File: config.mk
export PLATFORM = ihp-sg13g2
export DESIGN_NAME = mips_bus_initiator
export DESIGN_NICKNAME = d
export VERILOG_FILES = /design/src/rtl/mips_bus_initiator.sv
export SDC_FILE = /design/constraint.sdc
export NUM_CORES = 1
export LEC_CHECK = 0
export BUFFER_PORTS_ARGS = -buffer_cell sg13g2_buf_4
export CORE_MARGIN = 20
export CORE_UTILIZATION = 47
export CTS_CLUSTER_DIAMETER = 60
export DETAILED_ROUTE_END_ITERATION = 7
export PLACE_DENSITY = 0.75
export SKIP_LAST_GASP = 1
export SYNTH_ARGS = -nofsm -noshare
export SYNTH_HDL_FRONTEND = slang
export SYNTH_SLANG_ARGS = --single-unit
File: constraint.sdc
create_clock -name clk -period 2.25 [get_ports clk]
set_input_delay 0.1125 -clock clk [delete_from_list [all_inputs] [get_ports clk]]
set_output_delay 0.1125 -clock clk [all_outputs]
set_load 0.005 [all_outputs]
File: src/rtl/mips_bus_initiator.sv
// Load/store front end of the MIPS core: one core memory request becomes one
// word-aligned Avalon-style bus transaction with lane steering and load extension.
module mips_bus_initiator #(
    parameter int unsigned READ_LATENCY = 1,
    parameter int unsigned TIMEOUT      = 255
) (
    input  logic        clk,
    input  logic        reset,
    input  logic        req_valid,
    output logic        req_ready,
    input  logic        req_write,
    input  logic [31:0] req_addr,
    input  logic [1:0]  req_size,
    input  logic        req_signed,
    input  logic [31:0] req_wdata,
    output logic        resp_valid,
    output logic [31:0] resp_rdata,
    output logic        resp_error,
    output logic [31:0] address,
    output logic        read,
    output logic        write,
    output logic [3:0]  byteenable,
    output logic [31:0] writedata,
    input  logic        waitrequest,
    input  logic [31:0] readdata
);

    localparam int unsigned LW = $clog2(READ_LATENCY + 1);
    localparam int unsigned TW = $clog2(TIMEOUT + 1);

    localparam logic [1:0] S_IDLE   = 2'd0;
    localparam logic [1:0] S_CMD    = 2'd1;
    localparam logic [1:0] S_RDWAIT = 2'd2;
    localparam logic [1:0] S_RESP   = 2'd3;

    logic [1:0]    state;
    logic          is_write;
    logic          is_signed;
    logic [1:0]    size_q;
    logic [1:0]    off_q;
    logic [LW-1:0] lat_cnt;
    logic [TW-1:0] wait_cnt;

    logic          req_bad;
    logic [3:0]    be_next;
    logic [31:0]   wd_next;
    logic [7:0]    rd_byte;
    logic [15:0]   rd_half;
    logic [31:0]   load_data;

    // Bus command and response strobes decode straight from registered state,
    // so an asynchronous reset removes them in the same instant.
    assign req_ready  = (state == S_IDLE);
    assign resp_valid = (state == S_RESP);
    assign read       = (state == S_CMD) && !is_write;
    assign write      = (state == S_CMD) && is_write;

    always_comb begin
        req_bad = 1'b0;
        be_next = 4'b1111;
        wd_next = req_wdata;
        case (req_size)
            2'd0: begin
                be_next = 4'b0001 << req_addr[1:0];
                wd_next = {4{req_wdata[7:0]}};
            end
            2'd1: begin
                req_bad = req_addr[0];
                be_next = 4'b0011 << req_addr[1:0];
                wd_next = {2{req_wdata[15:0]}};
            end
            2'd2: begin
                req_bad = (req_addr[1:0] != 2'b00);
            end
            default: begin
                req_bad = 1'b1;
            end
        endcase
    end

    always_comb begin
        rd_byte   = readdata[{off_q, 3'b000} +: 8];
        rd_half   = readdata[{off_q[1], 4'b0000} +: 16];
        load_data = readdata;
        case (size_q)
            2'd0:    load_data = {{24{is_signed & rd_byte[7]}}, rd_byte};
            2'd1:    load_data = {{16{is_signed & rd_half[15]}}, rd_half};
            default: load_data = readdata;
        endcase
    end

    always_ff @(posedge clk or posedge reset) begin
        if (reset) begin
            state      <= S_IDLE;
            is_write   <= 1'b0;
            is_signed  <= 1'b0;
            size_q     <= '0;
            off_q      <= '0;
            lat_cnt    <= '0;
            wait_cnt   <= '0;
            address    <= '0;
            byteenable <= '0;
            writedata  <= '0;
            resp_rdata <= '0;
            resp_error <= 1'b0;
        end else begin
            case (state)
                S_IDLE: begin
                    if (req_valid) begin
                        is_write   <= req_write;
                        is_signed  <= req_signed;
                        size_q     <= req_size;
                        off_q      <= req_addr[1:0];
                        address    <= {req_addr[31:2], 2'b00};
                        byteenable <= be_next;
                        writedata  <= wd_next;
                        resp_rdata <= '0;
                        resp_error <= req_bad;
                        wait_cnt   <= '0;
                        state      <= req_bad ? S_RESP : S_CMD;
                    end
                end
                S_CMD: begin
                    if (!waitrequest) begin
                        lat_cnt <= LW'(READ_LATENCY);
                        state   <= is_write ? S_RESP : S_RDWAIT;
                    end else if (wait_cnt == TW'(TIMEOUT - 1)) begin
                        resp_error <= 1'b1;
                        state      <= S_RESP;
                    end else begin
                        wait_cnt <= wait_cnt + TW'(1);
                    end
                end
                S_RDWAIT: begin
                    // readdata is valid in the cycle where the count reaches one
                    if (lat_cnt == LW'(1)) begin
                        resp_rdata <= load_data;
                        state      <= S_RESP;
                    end else begin
                        lat_cnt <= lat_cnt - LW'(1);
                    end
                end
                S_RESP: begin
                    state <= S_IDLE;
                end
                default: begin
                    state <= S_IDLE;
                end
            endcase
        end
    end

endmodule
==> impl_metrics.csv, run 1 <==
group,metric,value,unit
cts,clockBufferDepth,3,
power,p_per_area,646,nW/um^2
final_layout,multi_input_area,4040,um^2
die,dieArea,35200,um^2
flow_run,drv_cap,0,
final_layout,area_delta_synth_final,55.5,%
yosys,ys_seq_elements,116,
final_layout,diodes,0,
die,taps,0,
die,die_w,188,um
place,hpwlAfterDp,21.0,mm
cts,clk_latency,360,ps
die,die_h,188,um
global_routing,gr-total-overflow,0,
timing,slew-limit-headroom,82.2,%
cts,root_buffer,"buf_8",
cts,cts_setup_buffers,0,
detailed_routing,wl,28.5,mm
cts,htree_num_levels,5,
yosys,yosysTopAreaCell,"dfrbpq_1",
final_layout,fillers,838,
yosys,synthFlopType,"dfrbpq_1",
status,failed_checks,"max-fanout violations",
yosys,syn_avg_cell_area,18.4,um^2
yosys,yosysWarnings,1,
timing,setup_viol,0,
yosys,synth_area_leaders,"dfrbpq_1 56%, mux2_1 8.9%, nand2_1 5.7%",
status,outcome,"finished with violations",
setup_path,r2r_slack,830,ps
timing,fmax,704,MHz
setup_path,crit_fanout,8,
die,rows,38,
cts,cts_buffers,49,
timing,skew,6.42,ps
final_layout,final_cell_mix,"206 x buf_4, 116 x dfrbpq_1, 81 x nand2_1",
power,power.switching,0.00247,W
final_layout,drive_gt1_share,29.2,%
setup_path,crit_arrival,1630,ps
setup_path,required,2450,ps
place,gp_congestion,0.609,
final_layout,final_common_cell,"buf_4",
yosys,yosysSeqAreaShare,55.5,%
yosys,synth_top_area_share,55.5,%
detailed_routing,vias,5504,
timing,fin_crit,1420,ps
timing,max_slew.worst_pin.slew,446,ps
setup_path,regToRegStartpoint,"state[1]",
global_routing,grt_pass1_vias,5676,
detailed_routing,post_drt_via_cell_ratio,6.07,
setup_path,r2r-end,"resp_rdata[12]",
detailed_routing,route.detailed.drc,0,
timing,hold_ws,20.9,ps
cts,hold_buffers,68,
setup_path,r2r_cells,7,
timing,finalCritPeriodShare,63.2,%
global_routing,track_usage,10.7,%
place,portBuffers,206,
final_layout,final_cells,907,
power,swShare,24.1,%
die,core_area,21200,um^2
cts,ctsResizeCount,0,
detailed_routing,dr.first_iter.drc_count,288,
timing,slew_viol_final,0,
global_routing,grt_max_degree,17,
final_layout,regArea,5680,um^2
detailed_routing,ant_nets,0,
timing,tns,0,ps
detailed_routing,wl_per_cell,31.4,um
cts,cts_tree,"done",
power,p_leak,505,nW
power,internal_power,0.00780,W
cts,cts.sink_count,116,
power,seqPwrFrac,43.6,%
timing,fanout_violations,1,
yosys,syn_area,10200,um^2
setup_path,crit_start,"state[1]",
yosys,synthesis.instances,556,
setup_path,cp-end-kind,"flip-flop",
cts,clkTransAtPathRegs,20,ps
global_routing,grt_first_pass_wirelength,42.8,mm
power,p_clk_share,28.8,%
power,pwr-share-comb,27.5,%
die,boundaryPins,209,
die,start_util,48.4,%
setup_path,critPathLaunchType,"flip-flop",
timing,hold_viol,0,
setup_path,endpoint,"resp_rdata[12]",
setup_path,path_class,"reg2reg",
global_routing,antenna_found_initial,0,
power,ir_drop,0.0259,V
timing,rsz0062_at_grt,"no",
yosys,yosys.cell_types.count,33,
place,dp.cells,778,
final_layout,nNetsFinal,1001,
min_path,hold_class,"in2reg",
detailed_routing,dr.pass1.iters,5,
[power groups by stage]
| stage | logic, W | clock network (W) | registers (W) |
|---|---|---|---|
| 2_1_floorplan | 0.00133 | 0 | 0.00435 |
| 3_3_place_gp | 0.00265 | 0 | 0.00447 |
| 3_5_place_dp | 0.00273 | 0 | 0.00448 |
| 4_1_cts | 0.00281 | 0.00296 | 0.00448 |
| 5_1_grt | 0.00307 | 0.00310 | 0.00456 |
| 6_report | 0.00283 | 0.00297 | 0.00448 |
[synth_stat cells (13+ instances only)]
library cell,number
a21o_1,13
buf_1,22
o21ai_1,49
a21oi_1,39
nand2_1,81
buf_2,20
and2_1,22
nor2b_1,15
a22oi_1,34
nand3_1,15
mux2_1,50
dfrbpq_1,116
[cell type report]
cell class                 instances  area share, %
sequential                       116           35.7
timing repair buffer             338           28.7
clock inverter                    12          0.410
clock buffer                      49           9.45
inverter                           9          0.319
multi-input combinational        381           25.4
tie                                2         0.0912
[logic make-up (layout without fill, tap and decap cells)]
| logic type | Yosys count | after routing | synth area share [%] |
|---|---|---|---|
| XOR/XNOR | 1 | 1 | 0.142 |
| other | 1 | 2 | 0.0709 |
| multiplexers | 50 | 50 | 8.86 |
| flip-flops | 116 | 116 | 55.5 |
| AO/OA/AOI/OAI | 146 | 146 | 14.6 |
| buffers and inverters | 58 | 408 | 4.98 |
| AND/OR/NAND/NOR | 184 | 184 | 15.8 |
[worst max-delay path: stages, from the launching register on]
cell	delay (ps)
dfrbpq_1	220
nor2_2	150
nand2_1	250
buf_1	200
buf_1	170
buf_1	140
nand2_1	60
a22oi_1	70
[worst min path at each step]
stage / slack (ps) / depth (start not counted) / endpoint / startpoint
after floorplan: 220 / 2 / state[1] / req_valid
after global placement: 280 / 2 / writedata[23] / writedata[23]
after detailed placement: 290 / 2 / writedata[15] / writedata[15]
after CTS: 1 / 3 / size_q[1] / req_size[1]
after global routing: 9 / 4 / writedata[25] / req_wdata[25]
final: 20 / 4 / writedata[18] / req_wdata[18]
[routing by layer]
metal   vias up  wire length [um]  part of all wire, %  track usage (%)
Metal2     2611             15400                   54             27.9
Metal4        0               849                  3.0            0.101
Metal1     2746                 -                    -                -
Metal3      147             12200                   43             16.3
Metal5        -                 0                    0                0
[registers in the layout, indices dropped and copies added (netlist names)]
| name | count |
|---|---|
| resp_rdata | 32 |
| writedata | 32 |
| address | 30 |
| wait_cnt | 8 |
| byteenable | 4 |
| off_q | 2 |
| size_q | 2 |
| state | 2 |
| is_signed | 1 |
| is_write | 1 |
| lat_cnt | 1 |
| resp_error | 1 |
[through the flow]
step                util [%]  total power, W  instance area [um^2]  setup slack, ps
floorplan                  -         0.00568                 10200              913
global placement        62.5         0.00712                 13200              948
detailed placement      62.5         0.00722                 13200              845
CTS                     75.2          0.0102                 15900              830
global route            75.2          0.0107                 15900              667
finish                  75.2          0.0103                 15900              829
(Power assumes the default switching activity.)
==> run 2, diff against run 1 <==
--- a/config.mk
+++ b/config.mk
@@ -7,10 +7,10 @@
 export LEC_CHECK = 0
 export BUFFER_PORTS_ARGS = -buffer_cell sg13g2_buf_4
 export CORE_MARGIN = 20
-export CORE_UTILIZATION = 47
+export CORE_UTILIZATION = 50
 export CTS_CLUSTER_DIAMETER = 60
 export DETAILED_ROUTE_END_ITERATION = 7
-export PLACE_DENSITY = 0.75
+export PLACE_DENSITY = 0.76
 export SKIP_LAST_GASP = 1
 export SYNTH_ARGS = -nofsm -noshare
 export SYNTH_HDL_FRONTEND = slang
==> constraint.sdc (replaced) <==
create_clock -name clk -period 1.4 [get_ports clk]
set_input_delay 0.07 -clock clk [delete_from_list [all_inputs] [get_ports clk]]
set_output_delay 0.07 -clock clk [all_outputs]
set_load 0.005 [all_outputs]
==> run 2 against run 1 <==
Compared with the run above: the flow still finishes with violations (max-fanout violations); register-to-register slack lost 680 ps; clock skew grew 2.9 ps; first-iteration DRC count grew 74%; flip-flop and latch count is the same; highest routed layer is now Metal5; worst hold slack lost 13 ps; die area shrank 4.7%; sequential power grew 61%; via count grew 7.0%.
==> impl_metrics.csv, run 2 (synthesis results as in run 1) <==
group,metric,value,unit
cts,cts.sink_count,116,
power,finalPower,0.0167,W
detailed_routing,ant_nets,0,
flow_run,drv_cap,0,
detailed_routing,dr.first_iter.drc_count,500,
timing,fanout_violations,1,
setup_path,crit_arrival,1460,ps
detailed_routing,post_drt_via_cell_ratio,6.26,
timing,slew_viol_final,0,
place,hpwlAfterDp,21.2,mm
place,gp_congestion,0.619,
global_routing,grt_pass1_vias,5900,
detailed_routing,wl_metal3,12.1,mm
place,place_area,13300,um^2
global_routing,grt_first_pass_wirelength,45.8,mm
final_layout,final_cell_mix,"206 x buf_4, 116 x dfrbpq_1, 95 x dlygate4sd3_1",
die,rows,37,
die,die_w,183,um
min_path,hold_class,"in2reg",
final_layout,diodes,0,
final_layout,reg_top3,"resp_rdata x32, writedata x32, address x30",
final_layout,area_delta_synth_final,60.8,%
place,dp.cells,785,
final_layout,final_cells,941,
setup_path,crit_fanout,8,
timing,finalCritPeriodShare,89.1,%
detailed_routing,wl_metal2,16.9,mm
cts,cts_tree,"done",
timing,slew-limit-headroom,84.2,%
timing,rsz0062_at_grt,"no",
timing,fmax,802,MHz
power,p_per_area,1020,nW/um^2
detailed_routing,vias,5891,
status,failed_checks,"max-fanout violations",
global_routing,track_usage,12.2,%
detailed_routing,wl,30.8,mm
global_routing,grt_max_degree,17,
die,boundaryPins,209,
cts,ctsResizeCount,0,
setup_path,critPathLaunchType,"flip-flop",
cts,root_buffer,"buf_8",
cts,clockBufferDepth,3,
timing,hold_viol,0,
status,outcome,"finished with violations",
die,core_area,19900,um^2
cts,clk_latency,360,ps
detailed_routing,route.detailed.drc,0,
setup_path,path_class,"reg2reg",
power,p_leak,422,nW
timing,setup_viol,0,
power,ir_drop,0.0270,V
cts,clkTransAtPathRegs,20,ps
global_routing,gr-total-overflow,0,
timing,fin_crit,1250,ps
detailed_routing,wl_per_cell,32.8,um
die,start_util,51.3,%
final_layout,fillers,636,
final_layout,drive_gt1_share,29.3,%
detailed_routing,wl_metal4,1.84,mm
final_layout,final_area,16500,um^2
die,dieArea,33500,um^2
cts,cts_buffers,49,
global_routing,antenna_found_initial,0,
place,portBuffers,206,
setup_path,cp-end-kind,"flip-flop",
setup_path,required,1620,ps
die,die_h,183,um
final_layout,final_core_util,82.6,%
final_layout,final_common_cell,"buf_4",
detailed_routing,dr.pass1.iters,4,
die,taps,0,
timing,max_slew.worst_pin.slew,396,ps
timing,tns,0,ps
final_layout,nNetsFinal,1035,
timing,skew,9.27,ps
cts,htree_num_levels,5,
-- run 2: worst paths after layout --
| path | startpoint | endpoint | slack (ps) | depth (start not counted) |
|---|---|---|---|---|
| worst min-delay path | readdata[8] | resp_rdata[8] | 7 | 3 |
| max in group asynchronous | reset | address[3] | 840 | 4 |
| min in group asynchronous | reset | writedata[16] | 120 | 3 |
| worst max-delay path | state[0] | resp_rdata[4] | 150 | 8 |
| worst max register to register | state[0] | resp_rdata[4] | 150 | 8 |
| worst min register to register | writedata[12] | writedata[12] | 290 | 2 |
-- run 2: layout make-up --
cell class | count | area, um^2 | area share (%)
inverters | 9 | 50.8 | 0.309
flip-flops and latches | 116 | 5680 | 34.5
repair buffers | 372 | 5110 | 31.0
clock buffers | 49 | 1500 | 9.14
tie cells | 2 | 14.5 | 0.0882
clock inverters | 12 | 65.3 | 0.397
multi-input cells | 381 | 4040 | 24.5
-- run 2: critical path, stage by stage, from the launching register on --
cell,delay (ps)
dfrbpq_1,240
nor2_2,100
nand2_1,70
buf_8,90
buf_2,120
buf_1,90
buf_1,160
nand2_1,100
a22oi_1,130
-- run 2: repair_timing --
| action | CTS | global route |
|---|---|---|
| hold buffers | 93 | 2 |
| endpoints found under the setup margin | 0 | 0 |
| setup buffers | 0 | 0 |
| endpoints found under the hold margin | 99 | 2 |
-- run 2: power breakdown --
| part | internal, W | total, W | switching [W] |
|---|---|---|---|
| clock network | 0.00340 | 0.00475 | 0.00135 |
| registers | 0.00654 | 0.00723 | 0.000685 |
| logic | 0.00272 | 0.00473 | 0.00201 |
| total | 0.0127 | 0.0167 | 0.00404 |
-- run 2: metrics by stage --
stage,hold slack [ps],worst slack [ps]
after floorplan,178,105
after global placement,254,274
after detailed placement,254,173
after CTS,0.0318,156
after global routing,-0.534,63.0
final,7.50,153
-- run 2: layer usage --
layer   vias up  GRT usage, %  share of wire [%]
Metal1     2809             -                  -
Metal2     2802          33.3                 55
Metal3      278          16.8                 39
Metal4        2         0.834                6.0
Metal5        -             0              0.058
==> run 3, diff against run 2 <==
--- a/config.mk
+++ b/config.mk
@@ -8,7 +8,9 @@
 export BUFFER_PORTS_ARGS = -buffer_cell sg13g2_buf_4
 export CORE_MARGIN = 20
 export CORE_UTILIZATION = 50
+export CTS_BUF_LIST = sg13g2_buf_8
 export CTS_CLUSTER_DIAMETER = 60
+export CTS_CLUSTER_SIZE = 4
 export DETAILED_ROUTE_END_ITERATION = 7
 export PLACE_DENSITY = 0.76
 export SKIP_LAST_GASP = 1
==> run 3 against run 2 <==
Compared with the run above: the flow still finishes with violations (max-fanout violations); clock skew down 0.81 ps; highest routed layer unchanged; non-clock buffer count fell by 44; final area fell by 6.5%; maximum frequency is 0.66% higher; largest power group unchanged; die area did not move; first-iteration DRC count is 21% lower; total power decreased by 6.8%.
==> impl_metrics.csv, run 3 (synthesis results as in run 1) <==
group,metric,value,unit
die,taps,0,
cts,htree_num_levels,5,
timing,fmax,807,MHz
timing,max_slew.worst_pin.slew,380,ps
timing,tns,0,ps
timing,slew-limit-headroom,84.9,%
detailed_routing,wl_per_cell,31.3,um
cts,cts_buffers,49,
setup_path,crit_fanout,8,
detailed_routing,dr.pass1.iters,5,
setup_path,crit_arrival,1390,ps
setup_path,required,1550,ps
place,dp.cells,785,
final_layout,final_cell_mix,"206 x buf_4, 116 x dfrbpq_1, 81 x nand2_1",
final_layout,diodes,0,
setup_path,critPathLaunchType,"flip-flop",
setup_path,cp-end-kind,"flip-flop",
timing,hold_viol,0,
timing,slew_viol_final,0,
cts,cts_tree,"done",
timing,finalCritPeriodShare,88.5,%
detailed_routing,dr.first_iter.drc_count,395,
die,die_w,183,um
status,failed_checks,"max-fanout violations",
final_layout,area_delta_synth_final,50.4,%
die,dieArea,33500,um^2
detailed_routing,wl,28.1,mm
power,ir_drop,0.0199,V
cts,ctsResizeCount,0,
cts,clkTransAtPathRegs,20,ps
final_layout,final_cells,897,
setup_path,path_class,"reg2reg",
detailed_routing,ant_nets,0,
global_routing,antenna_found_initial,0,
place,gp_congestion,0.619,
flow_run,drv_cap,0,
min_path,hold_class,"in2reg",
timing,rsz0062_at_grt,"no",
final_layout,drive_gt1_share,30.8,%
cts,cts.sink_count,116,
global_routing,grt_pass1_vias,5693,
final_layout,final_common_cell,"buf_4",
global_routing,track_usage,11.1,%
final_layout,nNetsFinal,991,
global_routing,grt_max_degree,17,
die,start_util,51.3,%
place,hpwlAfterDp,21.2,mm
detailed_routing,post_drt_via_cell_ratio,6.16,
power,p_per_area,1010,nW/um^2
final_layout,fillers,760,
cts,root_buffer,"buf_8",
timing,setup_viol,0,
power,p_leak,451,nW
timing,fanout_violations,1,
die,boundaryPins,209,
timing,fin_crit,1240,ps
final_layout,reg_top3,"resp_rdata x32, writedata x32, address x30",
detailed_routing,route.detailed.drc,0,
status,outcome,"finished with violations",
die,rows,37,
cts,clockBufferDepth,3,
global_routing,grt_first_pass_wirelength,42.2,mm
global_routing,gr-total-overflow,0,
cts,clk_latency,300,ps
power,finalPower,0.0156,W
timing,skew,8.46,ps
die,core_area,19900,um^2
place,portBuffers,206,
die,die_h,183,um
timing,hold_ws,15.9,ps
detailed_routing,vias,5523,
==> run 3: cell count changes in the layout (fill, tap and decap cells not counted) <==
cell           delta
buf_8            +16
dlygate4sd3_1    -44
buf_16           -16
==> run 3: per-stage QoR <==
stage	setup WS, ps	cell area (um^2)	utilization, %
2_1_floorplan	105	10200	-
5_1_grt	47.9	15400	77.2
3_3_place_gp	274	13300	66.9
3_5_place_dp	173	13300	66.9
4_1_cts	168	15400	77.0
6_report	161	15400	77.2
==> run 3: timing repair <==
item,CTS,global route
endpoints found under the hold margin,50,2
hold buffers,49,2
setup buffers,0,0
==> run 3: cell type report <==
type | instances | area (um^2) | share of cell area, %
multi-input cells | 381 | 4040 | 26.2
tie cells | 2 | 14.5 | 0.0943
flip-flops and latches | 116 | 5680 | 36.9
repair buffers | 328 | 4390 | 28.5
clock inverters | 12 | 65.3 | 0.424
inverters | 9 | 50.8 | 0.330
clock buffers | 49 | 1160 | 7.51
==> run 3: power by group <==
group / internal (W) / switching (W)
registers: 0.00654 / 0.000668
logic: 0.00265 / 0.00193
clock network: 0.00258 / 0.00121
==> run 3: final timing paths <==
check	cells after the start	startpoint	slack, ps	to
max in group asynchronous	4	reset	810	address[3]
setup reg to reg	8	state[1]	160	resp_rdata[6]
setup / recovery	8	state[1]	160	resp_rdata[6]
min in group asynchronous	3	reset	190	writedata[16]
hold reg to reg	2	writedata[12]	290	writedata[12]
hold / removal	3	readdata[29]	20	resp_rdata[29]
==> run 3: worst max-delay path: stages, from the launching register on <==
cell,delay (ps)
dfrbpq_1,220
nor2_2,100
nand2_1,70
buf_8,90
buf_2,120
buf_1,100
buf_1,170
nand2_1,110
a22oi_1,120
==> run 3: routing by layer <==
layer | wire [um] | global-route usage (%) | vias up
Metal5 | 1 | 0 | -
Metal3 | 11500 | 16.2 | 201
Metal4 | 1480 | 1.12 | 2
Metal2 | 15100 | 28.9 | 2602
Metal1 | - | - | 2718
